<file path="src/rtl/univ_counter.sv">
// Universal modulo-MOD up/down counter with synchronous clear, clamped
// parallel load, optional saturation, and a registered bound-event pulse.
module univ_counter #(
    parameter int N   = 4,
    parameter int MOD = 10,
    parameter bit SAT = 1'b0
) (
    input  logic         clk,
    input  logic         reset_n,
    input  logic         en,
    input  logic         up,
    input  logic         clr,
    input  logic         load,
    input  logic [N-1:0] d,
    output logic [N-1:0] Q,
    output logic         max_tick,
    output logic         min_tick,
    output logic         ovf
);

    localparam logic [N-1:0] MAX_VAL = N'(MOD - 1);
    localparam logic [N-1:0] ZERO    = '0;
    localparam logic [N-1:0] ONE     = N'(1);

    if (MOD < 2 || MOD > (1 << N)) begin : g_bad_mod
        $error("univ_counter: MOD must satisfy 2 <= MOD <= 2**N");
    end

    logic [N-1:0] next_q;
    logic         next_ovf;
    logic         at_top;
    logic         at_bottom;

    assign at_top    = (Q == MAX_VAL);
    assign at_bottom = (Q == ZERO);

    // NOTE: every always_comb output gets a default first so no path can infer a latch.
    always_comb begin
        next_q   = Q;
        next_ovf = 1'b0;
        if (clr) begin
            next_q = ZERO;
        end else if (load) begin
            // When MOD == 2**N, MAX_VAL is all ones and the clamp never fires.
            next_q = (d > MAX_VAL) ? MAX_VAL : d;
        end else if (en) begin
            if (up) begin
                if (at_top) begin
                    next_ovf = 1'b1;
                    next_q   = SAT ? MAX_VAL : ZERO;
                end else begin
                    next_q = Q + ONE;
                end
            end else begin
                if (at_bottom) begin
                    next_ovf = 1'b1;
                    next_q   = SAT ? ZERO : MAX_VAL;
                end else begin
                    next_q = Q - ONE;
                end
            end
        end
    end

    // NOTE: sequential state uses non-blocking assignments so all registers sample together.
    always_ff @(posedge clk or negedge reset_n) begin
        if (!reset_n) begin
            Q   <= ZERO;
            ovf <= 1'b0;
        end else begin
            Q   <= next_q;
            ovf <= next_ovf;
        end
    end

    // Q is 0 during reset and MOD >= 2, so these read max=0 / min=1 while reset is held.
    assign max_tick = at_top;
    assign min_tick = at_bottom;

endmodule

</file>
<file path="config.mk">
export PLATFORM = ihp-sg13g2
export DESIGN_NAME = univ_counter
export DESIGN_NICKNAME = d
export VERILOG_FILES = /design/src/rtl/univ_counter.sv
export SDC_FILE = /design/constraint.sdc
export NUM_CORES = 1
export LEC_CHECK = 0
export ABC_AREA = 1
export BUFFER_PORTS_ARGS = -buffer_cell sg13g2_buf_2
export CORE_AREA = 22 22 85 88
export CTS_CLUSTER_DIAMETER = 50
export DETAILED_ROUTE_END_ITERATION = 10
export DIE_AREA = 0 0 107 110
export PLACE_DENSITY = 0.49
export SYNTH_ARGS = -nofsm -noshare
export SYNTH_HDL_FRONTEND = slang
export SYNTH_SLANG_ARGS = --single-unit
</file>
<file path="constraint.sdc">
create_clock -name clk -period 1.9 [get_ports clk]
set_input_delay 0.19 -clock clk [delete_from_list [all_inputs] [get_ports clk]]
set_output_delay 0.19 -clock clk [all_outputs]
set_load 0.02 [all_outputs]
</file>
== Yosys cells after proc, flatten, opt, wreduce, memory -nomap -nowiden ==
Cells that the tools add are included.
Cells by class
  $add $sub $neg: 2
  order comparisons: 1
  eq/ne operators: 1
  mux-type cells: 13
  reductions and logical operators: 2
Operators by type and width (count)
  two-way mux 4 bit: 7
  two-way mux 1 bit: 6
  adder 4 x 1 -> 4 bit (second input constant): 1
  == test 4 bit (second input constant): 1
  > comparator 4 bit (second input constant): 1
  zero test 4 bit: 1
  subtractor 4 x 1 -> 4 bit (second input constant): 1
  nonzero test 3 bit: 1
Storage, ports and cells
  register bits: 5
  output and inout bits: 7
  word-level logic and storage cells: 21

== Depth between registers and ports, before layout ==
Gate-level depths: netlist of run 1.
  depth in word-level cells: 6
  depth in mapped cells: 9

== Least setup slack after synthesis of run 1 ==
Ideal clock, no wire load.
  path type: register to register
  start point: register Q[0]
  end point: register Q[1]
  setup time: 0.117 ns
  arrival: 0.718 ns
  data required time: 1.783 ns
  path slack: 1.065 ns
  stages on the path, launching flop included: 8
  period minus slack after synthesis: 0.835 ns
  path through: dfrbpq_1 > nand2_2 > nor2b_1 > a21oi_1 > nand2_2 > nand2_2 > nand2_2 > nand2_2
Between the ends
  longest elaborated chain between the ends: 6
RTL lines
  start: declaration: line 15  | output logic [N-1:0] Q,
  start signal: assignment: line 71  | Q <= next_q;
  subtractor 4 x 1 -> 4 bit (tied with other cells): line 59  | next_q = Q - ONE;
  two-way mux 4 bit (on tied branches): line 55, 48
  two-way mux 4 bit (*): line 47  | if (up) begin
  two-way mux 4 bit (*): line 46  | end else if (en) begin
  two-way mux 4 bit (*): line 43  | end else if (load) begin
  two-way mux 4 bit (*): line 41  | if (clr) begin
Every way passes the cells marked *; elsewhere a longest branch is shown, timed or not. The select of a mux whose other input is x is not followed.
A chain may end at the register's enable or synchronous reset.

== Final worst setup path of run 1 ==
  start point: register Q[0]
  end point: output min_tick
Between the ends
  longest elaborated chain between the ends: 1
RTL lines
  zero test 4 bit: line 35  | assign at_bottom = (Q == ZERO);
  end: declaration: line 17  | output logic min_tick,
No other way between the ends.

==> summary by stage, run 1 <==
Synth
The share of synthesized area in the top cell type comes to 30.8%. The portion of the post-synthesis area used by sequential elements is 30.8%. The cell count after synthesis is 69. By area the synthesized netlist is led by sg13g2_dfrbpq_1, sg13g2_nand2_2, sg13g2_nand2_1.

A synthesized cell averages 11.5 sq um. The biggest area contributor in the post-synthesis netlist is sg13g2_dfrbpq_1. The synthesized netlist occupies a cell area of about 790 sq um. The number of synthesized register bits is 5. For this run, the number of Yosys warnings is 1. The post-synthesis net count is 79. Counting distinct cell types in the post-synthesis netlist gives 16.

Finish
The top cell types in the final layout, fill and taps aside, are sg13g2_buf_2, sg13g2_inv_1, sg13g2_nand2_1, sg13g2_nand2_2, sg13g2_nor2_1. After the last flow step, the layout net total stands at 101. Summing all non-filler instances in the final layout gives an area of 980 sq um. The number of fill cells is 308. The most common library cell in the layout ignoring fill and taps is sg13g2_buf_2.

The area growth from synthesis to layout is 23.3%. For this run, the share of the core covered by cells in the final layout is about 24%. The number of diodes added for antenna fixing is 0. The share of cells above drive strength 1 is 37.8%.

Timing
Adding up every negative setup slack in the final design gives 0 ns. The final hold violation count came to 0. Counting I/O delays and the setup requirement, the final critical path takes 0.947 ns. Measured against its own limit, the worst slew margin works out to slightly above 90%.

The number of slew-limit violations in the final report was 0. At the pin with the least slew margin, the transition time is 0.194 ns. The max-fanout violation count is 0. Setup repair after global routing left no endpoint under its margin. After layout, the worst path uses 49.9% of the clock period. Static timing analysis puts the maximum clock frequency at between 1 and 1.5 GHz. Setup violations remaining at the end of the flow were counted as 0. The clock tree skew after final layout is 0.00286 ns.

Power
Combinational logic burns 26.0% of the power. The power per standard cell area is 306 mW/mm^2. In this run switching power makes up a little over a quarter of total power.

The standby leakage power is 191 nW. The switching component of the power is 0.0814 mW. The share of total power dissipated in the clock network is about a fifth.

Of the total power, registers draw 54.7%. The maximum resistive drop on vdd is 1420 uV. The internal cell power is 0.218 mW.

Route
The first routing iteration left 9 violations. The routed wire length is roughly 1.8 mm. The number of nets with antenna violations after detailed routing is 0. The average vias per placed instance is 4.83. The DRC violations left is 0. The first detailed-routing pass ran for 2 iterations.

The post-detailed-route wirelength per cell is between 20 and 25 um. The via count is approximately 440.

Global route
Global routing consumed, over all layers together, 2.32% of the routing resources. Summed over all layers, the global routing overflow is 0. The via count of the first global-routing pass is 476. The first-pass GRT wire length is approximately 2.8 mm. The number of antenna violations at the first check in global routing came to 0.

Entering global routing, the biggest net connects 8 pins.

Clock network
The total of cells resized after clock tree synthesis is 0. For this design, the CTS-stage hold fixing added 0 buffers. The cell chosen for the clock root is sg13g2_buf_2. In this run, CTS created clock tree buffers numbering 3. Clock latency on the worst-skew pair, taken at its later pin, is about 0.14 ns. After clock tree synthesis, the clock-pin slew on the worst setup and hold paths is 0.04 ns. CTS saw 5 sinks. The number of buffers inserted to repair setup after CTS is 0. The clock tree from TritonCTS is built.

In this run the deepest clock path goes through 2 buffers. The deepest level of the CTS H-tree is 1.

Flow run
Max-cap violations in this run came to 0.

Floorplan
In this run the count of I/O pins placed on the die edge is 17. The die area is 0.0118 sq mm. After floorplanning, the core was divided into 17 placement rows. The placeable core area is 0.00404 sq mm. The vertical extent of the die is 110 um. Tap insertion was completed with 0 tapcells.

Measured along the x axis, the die boundary spans between 100 and 150 um. The initial utilization of the core area, before any placement, comes to roughly 20%.

Placement
Summed over all nets, the half-perimeter wirelength after detailed placement is 1.55 mm. The cell area after placement is 947 sq um. The count of input and output buffers is 16. The placer congestion estimate is between 0.5 and 0.6.

Setup path
STA classifies the critical path endpoint as an output port. The classification of the worst setup path is reg -> out. The required time of the worst setup path is 1.71 ns.

At the worst endpoint, the arrival time is 0.76 ns. The worst setup path is launched from a flop. The maximum fanout along the worst path is 7.

Worst hold path
The path category of the worst min-delay check is in -> reg.

Run status
The flow ran to the end, and the final reports show no timing, DRC or antenna violations.
==> critical path: stages, from the launching register on <==
cell             delay (ns)
sg13g2_dfrbpq_1        0.27
sg13g2_nor3_2          0.15
sg13g2_nand2_2         0.08
sg13g2_inv_1           0.04
sg13g2_buf_2           0.09
==> state kept, by name, indices dropped and copies added (netlist names) <==
name and count:
Q 4, ovf 1
==> kinds of logic after synthesis <==
family / count (synthesis) / share of synthesized area [%]
compound gates: 10 / 11.4
simple gates: 40 / 46.8
buf+inv: 13 / 9.13
flops: 5 / 30.8
xor+xnor: 1 / 1.83
==> final cells by class <==
cell class | instances | area [sq um] | share of cell area [%]
Timing Repair Buffer | 17 | 152 | 15.6
Multi-Input combinational cell | 51 | 477 | 48.7
Clock inverter | 1 | 5.44 | 0.556
Clock buffer | 3 | 27.2 | 2.78
Sequential cell | 5 | 245 | 25.0
Inverter | 13 | 72.6 | 7.41
==> path summary, 6_finish.rpt <==
path,slack (ns),depth (start not counted),start,endpoint
max,0.95,4,Q[0],min_tick
min,0.24,3,en,ovf
max reg2reg,1.01,7,Q[0],Q[1]
min reg2reg,0.36,2,Q[3],Q[3]
max in group asynchronous,1.62,1,reset_n,Q[0]
min in group asynchronous,0.26,1,reset_n,Q[3]
==> cells in the mapped netlist <==
cell	instances
sg13g2_nand2_1	12
sg13g2_a21oi_1	5
sg13g2_nand3_1	3
sg13g2_nor3_1	2
sg13g2_nand2_2	9
sg13g2_inv_2	1
sg13g2_nor2_1	7
sg13g2_nand2b_2	1
sg13g2_dfrbpq_1	5
sg13g2_nand3b_1	1
sg13g2_nor2_2	2
sg13g2_xnor2_1	1
sg13g2_o21ai_1	5
sg13g2_nor2b_1	1
sg13g2_nor3_2	2
sg13g2_inv_1	12
==> power groups by stage <==
stage | sequential [mW] | combinational (mW) | clock [mW]
6_report | 0.164 | 0.0780 | 0.0577
5_1_grt | 0.165 | 0.0885 | 0.0641
4_1_cts | 0.164 | 0.0793 | 0.0582
3_5_place_dp | 0.166 | 0.0791 | 0
3_3_place_gp | 0.166 | 0.0793 | 0
2_1_floorplan | 0.167 | 0.0468 | 0
==> stage by stage <==
stage	hold slack [ns]	total power, mW	std cells	worst slack, ns
2_1_floorplan	0.287	0.213	69	1.06
3_3_place_gp	0.371	0.245	86	0.954
3_5_place_dp	0.360	0.245	86	0.952
4_1_cts	0.247	0.302	90	0.941
5_1_grt	0.257	0.318	90	0.877
6_report	0.241	0.300	90	0.953
==> metal layers <==
layer / vias to the layer above / share of wire (%) / wire, um / global-route usage [%]
Metal5: - / 0 / 0 / 0
Metal4: 0 / 0 / 0 / 0
Metal3: 0 / 49 / 894 / 4.17
Metal2: 175 / 51 / 914 / 5.19
Metal1: 260 / - / - / -
(Power assumes the default switching activity.)
==> run 2, diff against run 1 <==
clock period = 0.95 ns   (was 1.9 ns; I/O delays follow)
==> summary by stage, run 2 (synthesis results as in run 1) <==
Run status
Status: finished, final reports clean (unchanged).

Global route
The maximum number of pins on one net before global-route repair is 8 (unchanged). The overflow left after global routing came to 0 (unchanged). The total routing resource utilization after global routing came to 2.44% (was 2.32%). The via count of the first global-routing pass came to 503 (was 476). The first-pass GRT wire length is 3.02 mm (was 2.84 mm). The number of antenna violations at the first check in global routing is 0 (unchanged).

Power
The maximum resistive drop on vdd is 1640 uV (was 1420 uV). The power per standard cell area is 613 mW/mm^2 (was 306 mW/mm^2). The post-layout total power is 0.606 mW (was 0.300 mW). The standby leakage power is 192 nW (was 191 nW).

Floorplan
The inserted tap cell count is 0 (unchanged). The initial cell density of the core was 19.7% (unchanged). The die width is 107 um (unchanged). The top-level port count was 17 (unchanged). The placeable core area is 0.00404 sq mm (unchanged).

The floorplan row count was 17 (unchanged). The vertical extent of the die is 110 um (unchanged). The die area is 0.0118 sq mm (unchanged).

Finish
The post-route standard cell area excluding fillers is 989 sq um (was 980 sq um). Largest registers ranked by flip-flop count: Q (4), ovf (1) (unchanged). The share of cells above drive strength 1 is 38.5% (was 37.8%). The number of flip-flops in the largest register is 4 (unchanged). Commonest cells after routing, fill and taps aside: sg13g2_buf_2, sg13g2_inv_1, sg13g2_nand2_1, sg13g2_nand2_2, sg13g2_nor2_1 (unchanged). The most common library cell in the layout ignoring fill and taps is sg13g2_buf_2 (unchanged).

The area growth from synthesis to final layout is 24.4% (was 23.3%). The number of diodes added for antenna fixing came to 0 (unchanged). The final layout net count came to 102 (was 101). The register with the highest flop count is Q (unchanged).

Route
The number of nets with antenna violations after detailed routing is 0 (unchanged). The via count is 450 (was 435). The total routed wire length on the Metal2 layer was 1.00 mm (was 914 um). The wire length on Metal4 was 0 um (unchanged). The sum of Metal3 wire segment lengths after detailed routing was 932 um (was 894 um). The starting DRC count in detailed routing is 31 (was 9). The average vias per placed instance came to 4.95 (was 4.83).

The post-detailed-route wirelength per cell was 21.2 um (was 20.1 um). The routed wire length is 1.93 mm (was 1.81 mm). The DRC violations left was 0 (unchanged).

The number of iterations in the first detailed-routing pass is 4 (was 2).

Clock network
The clock tree from TritonCTS is built (unchanged). The number of buffers inserted to repair setup after CTS is 0 (unchanged). The maximum clock path buffer count was 2 (unchanged). The latest clock arrival within the worst-skew pair is 0.14 ns (about the same). The deepest level of the CTS H-tree is 1 (unchanged). The clock transition time at the flip-flop clock pins of the worst setup and hold paths is 0.04 ns (about the same). The cell chosen for the clock root is sg13g2_buf_2 (unchanged). The total number of clock tree sinks came to 5 (unchanged). The number of buffers created by CTS is 3 (unchanged).

Placement
The placer congestion estimate was 0.545 (was 0.539). The cell area after placement is 954 sq um (was 947 sq um). The count of input and output buffers is 16 (unchanged). The detailed-placement wirelength estimate is 1.63 mm (was 1.55 mm).

Timing
The routed design could run at a clock period as short as 0.850 ns. The final hold violation count is 0 (unchanged). Setup repair after global routing missed its margin: false (unchanged). The number of slew-limit violations in the final report came to 0 (unchanged). The clock tree skew after final layout is 0.00163 ns (was 0.00286 ns).

The timing-limited maximum frequency is 1.18 GHz. The relative slew slack is 93.4% (was 92.3%). The slew at the pin with the worst max-slew slack is 0.166 ns (was 0.194 ns). The total negative slack is 0 ns (unchanged). The final count of negative-setup-slack endpoints is 0 (unchanged). The max-fanout violation count came to 0 (unchanged).

The post-route worst hold slack came to 0.148 ns (was 0.241 ns). The post-route fraction of the period consumed by the critical path is 89.5%.

Setup path
The reg-to-reg startpoint is Q[1] (was Q[0]). The required time of the worst setup path came to 0.85 ns (was 1.71 ns). The classification of the worst setup path is reg -> out (unchanged).

The worst-path cell with the longest stage delay was sg13g2_dfrbpq_1 (unchanged). The worst endpoint data arrival time is 0.76 ns (about the same). The end of the worst register-to-register path is Q[3] (was Q[1]). The delay of the slowest cell on the worst path is 0.24 ns (was 0.27 ns). The worst setup path endpoint is min_tick (unchanged). The critical path depth is 4 (unchanged). The maximum fanout along the worst path came to 6 (was 7). The capturing element type of the critical path is an output port (unchanged).

The top cell family by delay on the critical path was flip-flops (unchanged). The startpoint kind of the worst setup timing path was a flop (unchanged). The launching element of the worst setup path is Q[1] (was Q[0]). The number of cells traversed by the worst register-to-register path came to 7 (unchanged).

The register-to-register path setup slack was 0.11 ns (was 1.01 ns). The number of buffer and inverter stages on the critical path was 2 (unchanged). Cells along the critical path: nor3_2, nand2_2, inv_1, buf_2 (unchanged).

Flow run
The number of max-cap violations is 0 (unchanged).

Worst hold path
The cell depth of the worst min-delay path is 3 (unchanged). The path category of the worst min-delay check is in -> reg (unchanged).
run 2: layout make-up:
cell class                 count  area, sq um
fill                         302         3050
sequential                     5          247
timing repair buffer          18          160
clock buffer                   3         27.2
multi-input combinational     51          477
clock inverter                 1         5.44
inverter                      13         72.6
run 2: per-layer routing:
layer	GRT usage, %	share of wire, %	vias to the layer above
Metal5	0	0	-
Metal4	0	0	0
Metal2	5.88	52	190
Metal1	-	-	260
Metal3	4.08	48	0
run 2: worst min path at each step:
stage | startpoint | end | slack (ns)
final | en | ovf | 0.15
after detailed placement | en | ovf | 0.30
after floorplan | reset_n | Q[0] | 0.19
after CTS | en | ovf | 0.14
after global placement | en | ovf | 0.29
after global routing | en | ovf | 0.15
run 2: timing repair:
item / 4_1_cts / 5_1_grt
endpoints found under the hold margin: 0 / 0
endpoints found under the setup margin: 0 / 1
gates resized for setup: 0 / 1
hold buffers: 0 / 0
run 2: where the power goes:
part	switching, mW	internal [mW]
Sequential	0.0186	0.307
Clock	0.0518	0.0650
Combinational	0.0965	0.0669
run 2: through the flow:
step	utilization, %	std cells	setup WS, ns
floorplan	-	69	0.115
global placement	23.6	87	0.0819
detailed placement	23.6	87	0.0804
CTS	24.4	91	0.0603
global route	24.5	91	0.0234
finish	24.5	91	0.0999
run 2: worst register-to-register path, stage delays in order (launching register included):
cell and delay [ns]:
sg13g2_dfrbpq_1 0.26, sg13g2_nand2_2 0.11, sg13g2_nor2_2 0.07, sg13g2_nor2_1 0.04, sg13g2_o21ai_1 0.08, sg13g2_nand3_1 0.08, sg13g2_nand2_1 0.05, sg13g2_nand2_1 0.04
